### config.mk
export PLATFORM = asap7
export DESIGN_NAME = spi_register_bank_flat
export DESIGN_NICKNAME = d
export VERILOG_FILES = /design/src/rtl/spi_register_bank_if.sv /design/src/rtl/spi_register_bank.sv /design/src/flat_wrapper.sv
export SDC_FILE = /design/constraint.sdc
export NUM_CORES = 1
export LEC_CHECK = 0
export ABC_AREA = 1
export BUFFER_PORTS_ARGS = -buffer_cell BUFx4_ASAP7_75t_R
export CORE_MARGIN = 0.75
export CORE_UTILIZATION = 55
export CORNER = TC
export DETAILED_ROUTE_END_ITERATION = 10
export GPL_TIMING_DRIVEN = 0
export HOLD_SLACK_MARGIN = 5.0
export PLACE_DENSITY = 0.86
export REMOVE_ABC_BUFFERS = 1
export SLEW_MARGIN = 5
export SYNTH_ARGS = -nofsm -noshare
export SYNTH_HDL_FRONTEND = slang
export SYNTH_SLANG_ARGS = --single-unit
### constraint.sdc
# times in ps, capacitances in fF
create_clock -name main_clock -period 770 [get_ports main_clock]
set_input_delay 115.5 -clock main_clock [delete_from_list [all_inputs] [get_ports main_clock]]
set_output_delay 115.5 -clock main_clock [all_outputs]
set_load 2 [all_outputs]
### src/rtl/spi_register_bank_if.sv
// Byte-event and phase-control bus between spi_memory_slave and spi_register_bank.
// The master side is the SPI slave front-end; the slave side is the register bank.
interface spi_register_bank_if #(
  parameter int unsigned ADDR_WIDTH = 8
) ();
  logic                  cs;
  logic [ADDR_WIDTH-1:0] addr;
  logic                  addr_valid;
  logic [7:0]            write_data;
  logic                  write_data_valid;
  logic [7:0]            read_data;
  logic                  read_data_request;
  logic                  read_data_captured;
  logic                  expect_addr;
  logic                  expect_read;
  logic                  expect_write;
  logic                  insert_dummy_cycles;

  modport master (
    output cs, addr, addr_valid, write_data, write_data_valid,
    output read_data_request, read_data_captured,
    input  read_data, expect_addr, expect_read, expect_write, insert_dummy_cycles
  );

  modport slave (
    input  cs, addr, addr_valid, write_data, write_data_valid,
    input  read_data_request, read_data_captured,
    output read_data, expect_addr, expect_read, expect_write, insert_dummy_cycles
  );
endinterface

### src/rtl/spi_register_bank.sv
// Command decoder and register file behind spi_memory_slave: decodes write/read/fast-read,
// steers the slave's phase controls and exposes the registers as a flat bus.
module spi_register_bank #(
  parameter int unsigned ADDR_WIDTH    = 8,
  parameter int unsigned DEPTH         = 16,
  parameter bit          DUMMY_ON_READ = 1'b1,
  parameter logic [7:0]  ID_VALUE      = 8'hA5
) (
  input  logic                  main_clock,
  input  logic                  reset,
  spi_register_bank_if.slave    bus,
  output logic [8*DEPTH-1:0]    regs_flat,
  output logic                  reg_wr_strobe,
  output logic [ADDR_WIDTH-1:0] reg_wr_addr,
  output logic                  cmd_error
);

  localparam int unsigned           IdxW     = (DEPTH > 1) ? $clog2(DEPTH) : 1;
  localparam logic [ADDR_WIDTH:0]   DepthLim = (ADDR_WIDTH + 1)'(DEPTH);
  localparam logic [ADDR_WIDTH-1:0] IdAddr   = '1;
  localparam logic [7:0]            CmdWrite    = 8'h02;
  localparam logic [7:0]            CmdRead     = 8'h03;
  localparam logic [7:0]            CmdFastRead = 8'h0B;

  typedef enum logic [2:0] {
    StIdle,
    StCmd,
    StAddr,
    StWrite,
    StRead,
    StIgnore
  } state_e;

  state_e                state_q;
  logic [ADDR_WIDTH-1:0] ptr_q;
  logic                  is_write_q;
  logic [7:0]            regs_q [DEPTH];
  logic [7:0]            read_data_q;
  logic                  expect_addr_q;
  logic                  expect_read_q;
  logic                  expect_write_q;
  logic                  dummy_q;
  logic                  wr_strobe_q;
  logic [ADDR_WIDTH-1:0] wr_addr_q;
  logic                  cmd_error_q;

  logic                  ptr_mapped;
  logic                  ptr_is_id;
  logic                  ptr_writable;
  logic [IdxW-1:0]       ptr_idx;
  logic [ADDR_WIDTH-1:0] ptr_next;
  logic [7:0]            read_value;

  assign ptr_mapped   = ({1'b0, ptr_q} < DepthLim);
  assign ptr_is_id    = (ptr_q == IdAddr);
  // The ID address stays read-only even when DEPTH covers the whole address space.
  assign ptr_writable = ptr_mapped && !ptr_is_id;
  assign ptr_idx      = ptr_q[IdxW-1:0];
  assign ptr_next     = ptr_q + ADDR_WIDTH'(1);

  always_comb begin
    read_value = 8'h00;
    if (ptr_is_id) begin
      read_value = ID_VALUE;
    end else if (ptr_mapped) begin
      read_value = regs_q[ptr_idx];
    end
  end

  always_ff @(posedge main_clock or posedge reset) begin
    if (reset) begin
      state_q        <= StIdle;
      ptr_q          <= '0;
      is_write_q     <= 1'b0;
      regs_q         <= '{default: '0};
      read_data_q    <= 8'h00;
      expect_addr_q  <= 1'b0;
      expect_read_q  <= 1'b0;
      expect_write_q <= 1'b0;
      dummy_q        <= 1'b0;
      wr_strobe_q    <= 1'b0;
      wr_addr_q      <= '0;
      cmd_error_q    <= 1'b0;
    end else begin
      wr_strobe_q <= 1'b0;
      // Deselect wins over any data pulse arriving in the same cycle.
      if (bus.cs) begin
        state_q        <= StIdle;
        expect_addr_q  <= 1'b0;
        expect_read_q  <= 1'b0;
        expect_write_q <= 1'b0;
        dummy_q        <= 1'b0;
      end else begin
        case (state_q)
          StIdle: begin
            state_q       <= StCmd;
            expect_addr_q <= 1'b1;
          end
          StCmd: begin
            if (bus.write_data_valid) begin
              case (bus.write_data)
                CmdWrite, CmdRead: begin
                  state_q    <= StAddr;
                  is_write_q <= (bus.write_data == CmdWrite);
                  dummy_q    <= 1'b0;
                end
                CmdFastRead: begin
                  state_q    <= StAddr;
                  is_write_q <= 1'b0;
                  dummy_q    <= DUMMY_ON_READ;
                end
                default: begin
                  state_q       <= StIgnore;
                  cmd_error_q   <= 1'b1;
                  expect_addr_q <= 1'b0;
                end
              endcase
            end
          end
          StAddr: begin
            if (bus.addr_valid) begin
              ptr_q         <= bus.addr;
              expect_addr_q <= 1'b0;
              if (is_write_q) begin
                state_q        <= StWrite;
                expect_write_q <= 1'b1;
              end else begin
                state_q       <= StRead;
                expect_read_q <= 1'b1;
              end
            end
          end
          StWrite: begin
            if (bus.write_data_valid) begin
              if (ptr_writable) begin
                regs_q[ptr_idx] <= bus.write_data;
                wr_strobe_q     <= 1'b1;
                wr_addr_q       <= ptr_q;
              end
              ptr_q <= ptr_next;
            end
          end
          StRead: begin
            // Request samples the pre-increment pointer when both pulses coincide.
            if (bus.read_data_request) begin
              read_data_q <= read_value;
            end
            if (bus.read_data_captured) begin
              ptr_q <= ptr_next;
            end
          end
          StIgnore: begin
          end
          default: begin
            state_q <= StIdle;
          end
        endcase
      end
    end
  end

  for (genvar i = 0; i < DEPTH; i++) begin : g_flat
    assign regs_flat[8*i +: 8] = regs_q[i];
  end

  assign bus.read_data           = read_data_q;
  assign bus.expect_addr         = expect_addr_q;
  assign bus.expect_read         = expect_read_q;
  assign bus.expect_write        = expect_write_q;
  assign bus.insert_dummy_cycles = dummy_q;
  assign reg_wr_strobe           = wr_strobe_q;
  assign reg_wr_addr             = wr_addr_q;
  assign cmd_error               = cmd_error_q;

endmodule
### src/flat_wrapper.sv
// flat-port wrapper written by rule: the top's interface ports become plain ports
module spi_register_bank_flat 
#(
  parameter int unsigned ADDR_WIDTH    = 8,
  parameter int unsigned DEPTH         = 16,
  parameter bit          DUMMY_ON_READ = 1'b1,
  parameter logic [7:0]  ID_VALUE      = 8'hA5
)
  (main_clock, reset, regs_flat, reg_wr_strobe, reg_wr_addr, cmd_error, bus_cs, bus_addr, bus_addr_valid, bus_write_data, bus_write_data_valid, bus_read_data_request, bus_read_data_captured, bus_read_data, bus_expect_addr, bus_expect_read, bus_expect_write, bus_insert_dummy_cycles);
  spi_register_bank_if #(.ADDR_WIDTH(ADDR_WIDTH)) bus_i ();
  input  logic main_clock;
  input  logic reset;
  output logic [8*DEPTH-1:0] regs_flat;
  output logic reg_wr_strobe;
  output logic [ADDR_WIDTH-1:0] reg_wr_addr;
  output logic cmd_error;
  input wire logic [$bits(bus_i.cs)-1:0] bus_cs;
  input wire logic [$bits(bus_i.addr)-1:0] bus_addr;
  input wire logic [$bits(bus_i.addr_valid)-1:0] bus_addr_valid;
  input wire logic [$bits(bus_i.write_data)-1:0] bus_write_data;
  input wire logic [$bits(bus_i.write_data_valid)-1:0] bus_write_data_valid;
  input wire logic [$bits(bus_i.read_data_request)-1:0] bus_read_data_request;
  input wire logic [$bits(bus_i.read_data_captured)-1:0] bus_read_data_captured;
  output wire logic [$bits(bus_i.read_data)-1:0] bus_read_data;
  output wire logic [$bits(bus_i.expect_addr)-1:0] bus_expect_addr;
  output wire logic [$bits(bus_i.expect_read)-1:0] bus_expect_read;
  output wire logic [$bits(bus_i.expect_write)-1:0] bus_expect_write;
  output wire logic [$bits(bus_i.insert_dummy_cycles)-1:0] bus_insert_dummy_cycles;
  assign bus_i.cs = bus_cs;
  assign bus_i.addr = bus_addr;
  assign bus_i.addr_valid = bus_addr_valid;
  assign bus_i.write_data = bus_write_data;
  assign bus_i.write_data_valid = bus_write_data_valid;
  assign bus_i.read_data_request = bus_read_data_request;
  assign bus_i.read_data_captured = bus_read_data_captured;
  assign bus_read_data = bus_i.read_data;
  assign bus_expect_addr = bus_i.expect_addr;
  assign bus_expect_read = bus_i.expect_read;
  assign bus_expect_write = bus_i.expect_write;
  assign bus_insert_dummy_cycles = bus_i.insert_dummy_cycles;
  spi_register_bank #(.ADDR_WIDTH(ADDR_WIDTH), .DEPTH(DEPTH), .DUMMY_ON_READ(DUMMY_ON_READ), .ID_VALUE(ID_VALUE)) u_core (.main_clock(main_clock), .reset(reset), .bus(bus_i), .regs_flat(regs_flat), .reg_wr_strobe(reg_wr_strobe), .reg_wr_addr(reg_wr_addr), .cmd_error(cmd_error));
endmodule
==> impl_metrics.csv, run 1 <==
group,metric,value,unit
floorplan,die_h,18.3,µm
logic_synthesis,synth_seq_cells,162,
worst_setup_path,cp-startpoint,"u_core.ptr_q[0]",
layout,drive_gt1_share,19.6,%
grt,m4_usage,4.84,%
grt,grt-busiest-layer,"M2",
timing,fin_crit,632,ps
place,placed_area,181,µm²
layout,n_antenna_cell,0,
clocking,root_buffer,"BUFx4",
timing,final_max_slew_viol_count,0,
timing,finalCritPeriodShare,82.1,%
logic_synthesis,ys.flop_type,"DFFASRHQNx1",
worst_setup_path,startpoint_type,"flip-flop",
timing,finClkSkew,7.38,ps
timing,timing.hold.ws,48.1,ps
pwr,swShare,47.9,%
layout,layout_common_cells,"NAND2x1, INVx1, BUFx4",
layout,final_area,187,µm²
logic_synthesis,synth_cell_type_count,35,
hold_path,hold-path-cell-count,2,
routing,ant_nets,0,
layout,nets,1519,
logic_synthesis,yosys_warnings,1,
floorplan,fp.dieArea,336,µm²
timing,hold_viol,0,
logic_synthesis,async_reset_ff_share,100,%
hold_path,hp-class,"in -> reg",
routing,drtIter0Drc,318,
worst_setup_path,end_kind,"flip-flop",
pwr,power,904,µW
routing,vias,11900,
timing,slew_headroom,10.4,%
timing,rsz0062_at_grt,"no",
worst_setup_path,worstSetupEndpoint,"u_core.regs_flat[0]",
worst_setup_path,r2r-start,"u_core.ptr_q[0]",
logic_synthesis,synth_area,156,µm²
clocking,clock_path_buffers,2,
pwr,clkPwrFrac,25.3,%
layout,final_common_cell,"NAND2x1",
grt,grt_pass1_vias,10500,
routing,first_pass_iters,6,
pwr,p_comb_share,49.9,%
worst_setup_path,r2r-end,"u_core.regs_flat[0]",
clocking,hold_buffers,0,
timing,setup_viol,0,
grt,use_m3,28.5,%
flow_run,cap_viol_max_count,0,
layout,multi_input_area,78.3,µm²
logic_synthesis,yosysSeqAreaShare,39.4,%
clocking,clk_latency,89,ps
worst_setup_path,crit_type,"reg -> reg",
logic_synthesis,synth.avg_cell_area,0.130,µm²
pwr,power.leakage,163,nW
routing,routedWlPerCell,2.36,µm
timing,timing.fmax,1580,MHz
routing,drc,0,
logic_synthesis,synth_cells,1198,
grt,use_m2,32.5,%
pwr,switchingPower,433,µW
worst_setup_path,arrival,698,ps
worst_setup_path,r2r_cells,7,
routing,routed_wl,3.85,mm
worst_setup_path,rrSetupSlack,138,ps
clocking,cts_buffers,17,
clocking,htreeDepth,4,
place,port_buffers,172,
clocking,cts_tree,"done",
pwr,ir_worst_vdd,2.27,mV
layout,fin_util,66.5,%
grt,grt_max_degree,49,
grt,track_usage,14.0,%
clocking,cts.sinks,162,
routing,via_per_inst,7.29,
layout,syn_to_final_growth,20.1,%
clocking,cts_resized,0,
place,place.gp.congestion,0.571,
floorplan,io_pins,173,
run_status,status,"finished clean",
worst_setup_path,critPathMaxFanout,34,
layout,regArea,61.4,µm²
floorplan,die_x,18.3,µm
place,detailed_place_hpwl,2.76,mm
pwr,p_int,471,µW
floorplan,rows,62,
pwr,seq_power_share,24.8,%
grt,grt_pass1_wl,5.87,mm
clocking,path_clk_slew,16,ps
floorplan,initial_utilization,55.4,%
pwr,power_density,4830,nW/µm²
clocking,postCtsSetupBuffers,0,
layout,fill_cells,1386,
timing,worstMarginPinSlew,287,ps
floorplan,core,281,µm²
worst_setup_path,cp.required,837,ps
grt,grt_overflow,0,
==> power groups by stage <==
stage	registers [mW]	logic (mW)	clock network (mW)
after floorplan	0.267	0.349	0
after global placement	0.278	0.425	0
after detailed placement	0.229	0.446	0
final	0.225	0.451	0.228
after global routing	0.225	0.468	0.236
after CTS	0.225	0.447	0.227
==> cell usage after synthesis, types with 6 or more instances <==
master | count | area share, %
AOI21x1 | 61 | 4.6
DFFASRHQNx1 | 162 | 39
AND3x1 | 7 | 0.39
NAND3x1 | 33 | 3.4
AND2x2 | 36 | 2.0
AO21x1 | 69 | 3.9
BUFx3 | 10 | 0.56
NAND2x1 | 238 | 13
OR3x1 | 6 | 0.34
INVx1 | 180 | 5.1
OR4x1 | 56 | 3.7
NOR2x1 | 89 | 5.0
BUFx2 | 55 | 2.6
OAI21x1 | 144 | 11
==> cells by family (layout without fill, tap and decap cells) <==
group	count (synthesis)	in the layout	synth area share, %
AND/OR/NAND/NOR	485	485	30.3
other	1	162	0.0281
buffers and inverters	267	416	10.3
AO/OA/AOI/OAI	280	280	19.6
XOR/XNOR	3	3	0.309
flip-flops	162	162	39.4
==> worst min-delay path by stage <==
stage | endpoint | slack (ps) | startpoint
2_1_floorplan | u_core.bus.insert_dummy_cycles | 55 | u_core.bus.insert_dummy_cycles
3_3_place_gp | u_core.regs_flat[30] | 57 | u_core.regs_flat[30]
3_5_place_dp | u_core.regs_flat[58] | 58 | u_core.regs_flat[58]
4_1_cts | u_core.bus.expect_addr | 47 | bus_cs
5_1_grt | u_core.bus.expect_addr | 44 | bus_cs
6_report | u_core.bus.expect_addr | 48 | bus_cs
==> stage by stage <==
step / setup slack [ps] / TNS [ps] / cells
after detailed placement: 162 / 0 / 1601
after floorplan: -184 / -7780 / 1280
after global routing: 136 / 0 / 1632
after global placement: -429 / -31983 / 1576
after CTS: 158 / 0 / 1632
final: 138 / 0 / 1632
==> critical path: stages (launching register included) <==
cell         delay (ps)
DFFASRHQNx1         110
BUFx6f               45
BUFx10               31
AND2x2               25
INVx1               118
NOR2x1              190
AO21x1               59
NAND2x1              14
==> area by class of cell <==
cell class | instances | area share [%]
tie | 162 | 3.79
timing repair buffer | 197 | 12.0
clock buffer | 23 | 2.39
inverter | 188 | 4.60
tap | 124 | 1.93
multi-input combinational | 768 | 41.9
sequential | 162 | 32.8
clock inverter | 8 | 0.639
==> flip-flops by register name, indices dropped and copies added (netlist names), 3 cells and up <==
register and count:
u_core.state_q 3, u_core.ptr_q 8, u_core.regs_flat 128, u_core.reg_wr_addr 8, u_core.bus.read_data 8
==> layer usage <==
| metal | up-vias | wire length, µm |
|---|---|---|
| M6 | 0 | 0 |
| M4 | 132 | 590 |
| M3 | 1052 | 1950 |
| M5 | 0 | 92 |
| M7 | - | 0 |
| M1 | 4216 | - |
| M2 | 6503 | 1210 |
Note: power is estimated with default switching activity, not from simulation.
==> run 2, diff against run 1 <==
--- a/config.mk
+++ b/config.mk
@@ -8,12 +8,12 @@
 export ABC_AREA = 1
 export BUFFER_PORTS_ARGS = -buffer_cell BUFx4_ASAP7_75t_R
 export CORE_MARGIN = 0.75
-export CORE_UTILIZATION = 55
+export CORE_UTILIZATION = 53
 export CORNER = TC
 export DETAILED_ROUTE_END_ITERATION = 10
 export GPL_TIMING_DRIVEN = 0
 export HOLD_SLACK_MARGIN = 5.0
-export PLACE_DENSITY = 0.86
+export PLACE_DENSITY = 0.87
 export REMOVE_ABC_BUFFERS = 1
 export SLEW_MARGIN = 5
 export SYNTH_ARGS = -nofsm -noshare
==> constraint.sdc (replaced) <==
# times in ps, capacitances in fF
create_clock -name main_clock -period 510 [get_ports main_clock]
set_input_delay 76.5 -clock main_clock [delete_from_list [all_inputs] [get_ports main_clock]]
set_output_delay 76.5 -clock main_clock [all_outputs]
set_load 2 [all_outputs]
==> impl_metrics.csv, run 2 (same netlist as run 1, synthesis figures left out) <==
group,metric,value,unit
routing,routedWlPerCell,2.35,µm
run_status,status,"finished clean",
clocking,clock_path_buffers,2,
grt,grt_pass1_vias,10900,
worst_setup_path,r2r_cells,7,
layout,fin_util,64.4,%
pwr,power,1.37,mW
clocking,htreeDepth,4,
timing,slew_headroom,30.7,%
worst_setup_path,rrSetupSlack,34,ps
layout,drive_gt1_share,19.9,%
floorplan,core,291,µm²
pwr,p_comb_share,50.9,%
worst_setup_path,worstSetupEndpoint,"u_core.regs_flat[85]",
place,port_buffers,172,
clocking,cts_buffers,17,
timing,hold_viol,0,
place,placed_area,182,µm²
place,pre_cts_ws,-75.2,ps
grt,grt_max_degree,55,
flow_run,cap_viol_max_count,0,
floorplan,fp.dieArea,348,µm²
worst_setup_path,startpoint_type,"flip-flop",
clocking,clk_latency,89,ps
pwr,clkPwrFrac,24.6,%
timing,rsz0062_at_grt,"no",
grt,grt_pass1_wl,5.91,mm
layout,n_antenna_cell,0,
layout,final_area,188,µm²
pwr,swShare,48.7,%
worst_setup_path,critPathMaxFanout,39,
routing,ant_nets,0,
routing,routed_wl,3.85,mm
clocking,cts_tree,"done",
floorplan,initial_utilization,53.5,%
worst_setup_path,arrival,542,ps
grt,track_usage,13.7,%
pwr,power.leakage,165,nW
pwr,ir_worst_vdd,3.43,mV
clocking,postCtsSetupBuffers,0,
layout,nets,1522,
hold_path,hp-class,"in -> async",
layout,final_common_cell,"NAND2x1",
worst_setup_path,cp-startpoint,"u_core.ptr_q[0]",
timing,tns,0,ps
clocking,cts.sinks,162,
timing,fin_ws,34.2,ps
floorplan,rows,63,
timing,setup_viol,0,
worst_setup_path,end_kind,"flip-flop",
pwr,power_density,7310,nW/µm²
layout,largest_reg_flops,128,
routing,drc,0,
pwr,p_int,703,µW
floorplan,die_h,18.6,µm
layout,syn_to_final_growth,20.4,%
timing,final_max_slew_viol_count,0,
routing,via_per_inst,7.25,
floorplan,die_x,18.6,µm
worst_setup_path,r2r-end,"u_core.regs_flat[85]",
pwr,switchingPower,667,µW
worst_setup_path,crit_type,"reg -> reg",
place,dpl.cell_count,1601,
floorplan,io_pins,173,
worst_setup_path,r2r-start,"u_core.ptr_q[0]",
place,detailed_place_hpwl,2.77,mm
timing,fin_crit,476,ps
place,place.gp.congestion,0.565,
timing,finalCritPeriodShare,93.3,%
timing,timing.hold.ws,16.3,ps
routing,vias,11900,
grt,grt_overflow,0,
timing,finClkSkew,7.46,ps
clocking,root_buffer,"BUFx4",
routing,first_pass_iters,6,
layout,final_cells,1638,
pwr,seq_power_share,24.5,%
routing,drtIter0Drc,249,
worst_setup_path,cp.required,576,ps
layout,layout_common_cells,"NAND2x1, INVx1, BUFx4",
timing,timing.fmax,2100,MHz
clocking,path_clk_slew,19,ps
timing,worstMarginPinSlew,222,ps
## run 2: how the worst min path moves through the flow
| stage | endpoint | slack [ps] | cells after the start |
|---|---|---|---|
| detailed placement | u_core.regs_flat[60] | 58 | 1 |
| finish | u_core.reg_wr_addr[4] | 16 | 3 |
| global route | u_core.reg_wr_addr[7] | 12 | 3 |
| CTS | u_core.bus.expect_addr | 8 | 2 |
| global placement | u_core.regs_flat[30] | 57 | 1 |
| floorplan | u_core.bus.insert_dummy_cycles | 55 | 1 |
## run 2: repair_timing
item | CTS | global route
cloned | 1 | 0
pin swaps | 1 | 0
gates resized for setup | 5 | 1
hold buffers | 1 | 1
hold endpoints to repair | 15 | 1
endpoints found under the setup margin | 56 | 2
## run 2: area by class of cell
| type | instances | area [µm²] |
|---|---|---|
| multi-input combinational | 769 | 78.6 |
| tap | 126 | 3.67 |
| fill | 1464 | 104 |
| sequential | 162 | 61.4 |
| clock inverter | 12 | 1.20 |
| timing repair buffer | 199 | 23.0 |
| inverter | 188 | 8.65 |
| tie | 162 | 7.09 |
| clock buffer | 20 | 3.95 |
## run 2: critical path: stages, from the launching register on
cell	delay (ps)
DFFASRHQNx1	108
BUFx6f	46
INVx4	53
NOR2x2	53
INVx3	55
NOR2x2	53
AO21x1	41
NAND2x1	14
## run 2: power by group through the flow
stage / clock [mW] / combinational [mW] / sequential (mW)
floorplan: 0 / 0.527 / 0.403
global placement: 0 / 0.638 / 0.412
detailed placement: 0 / 0.677 / 0.343
CTS: 0.336 / 0.680 / 0.336
global route: 0.347 / 0.721 / 0.337
finish: 0.337 / 0.698 / 0.336
## run 2: per-layer routing
layer / global-route usage, % / wire (µm)
M2: 31.5 / 1200
M3: 29.0 / 1980
M4: 3.67 / 555
M5: 2.80 / 112
M6: 0 / 0
M7: 0 / 0
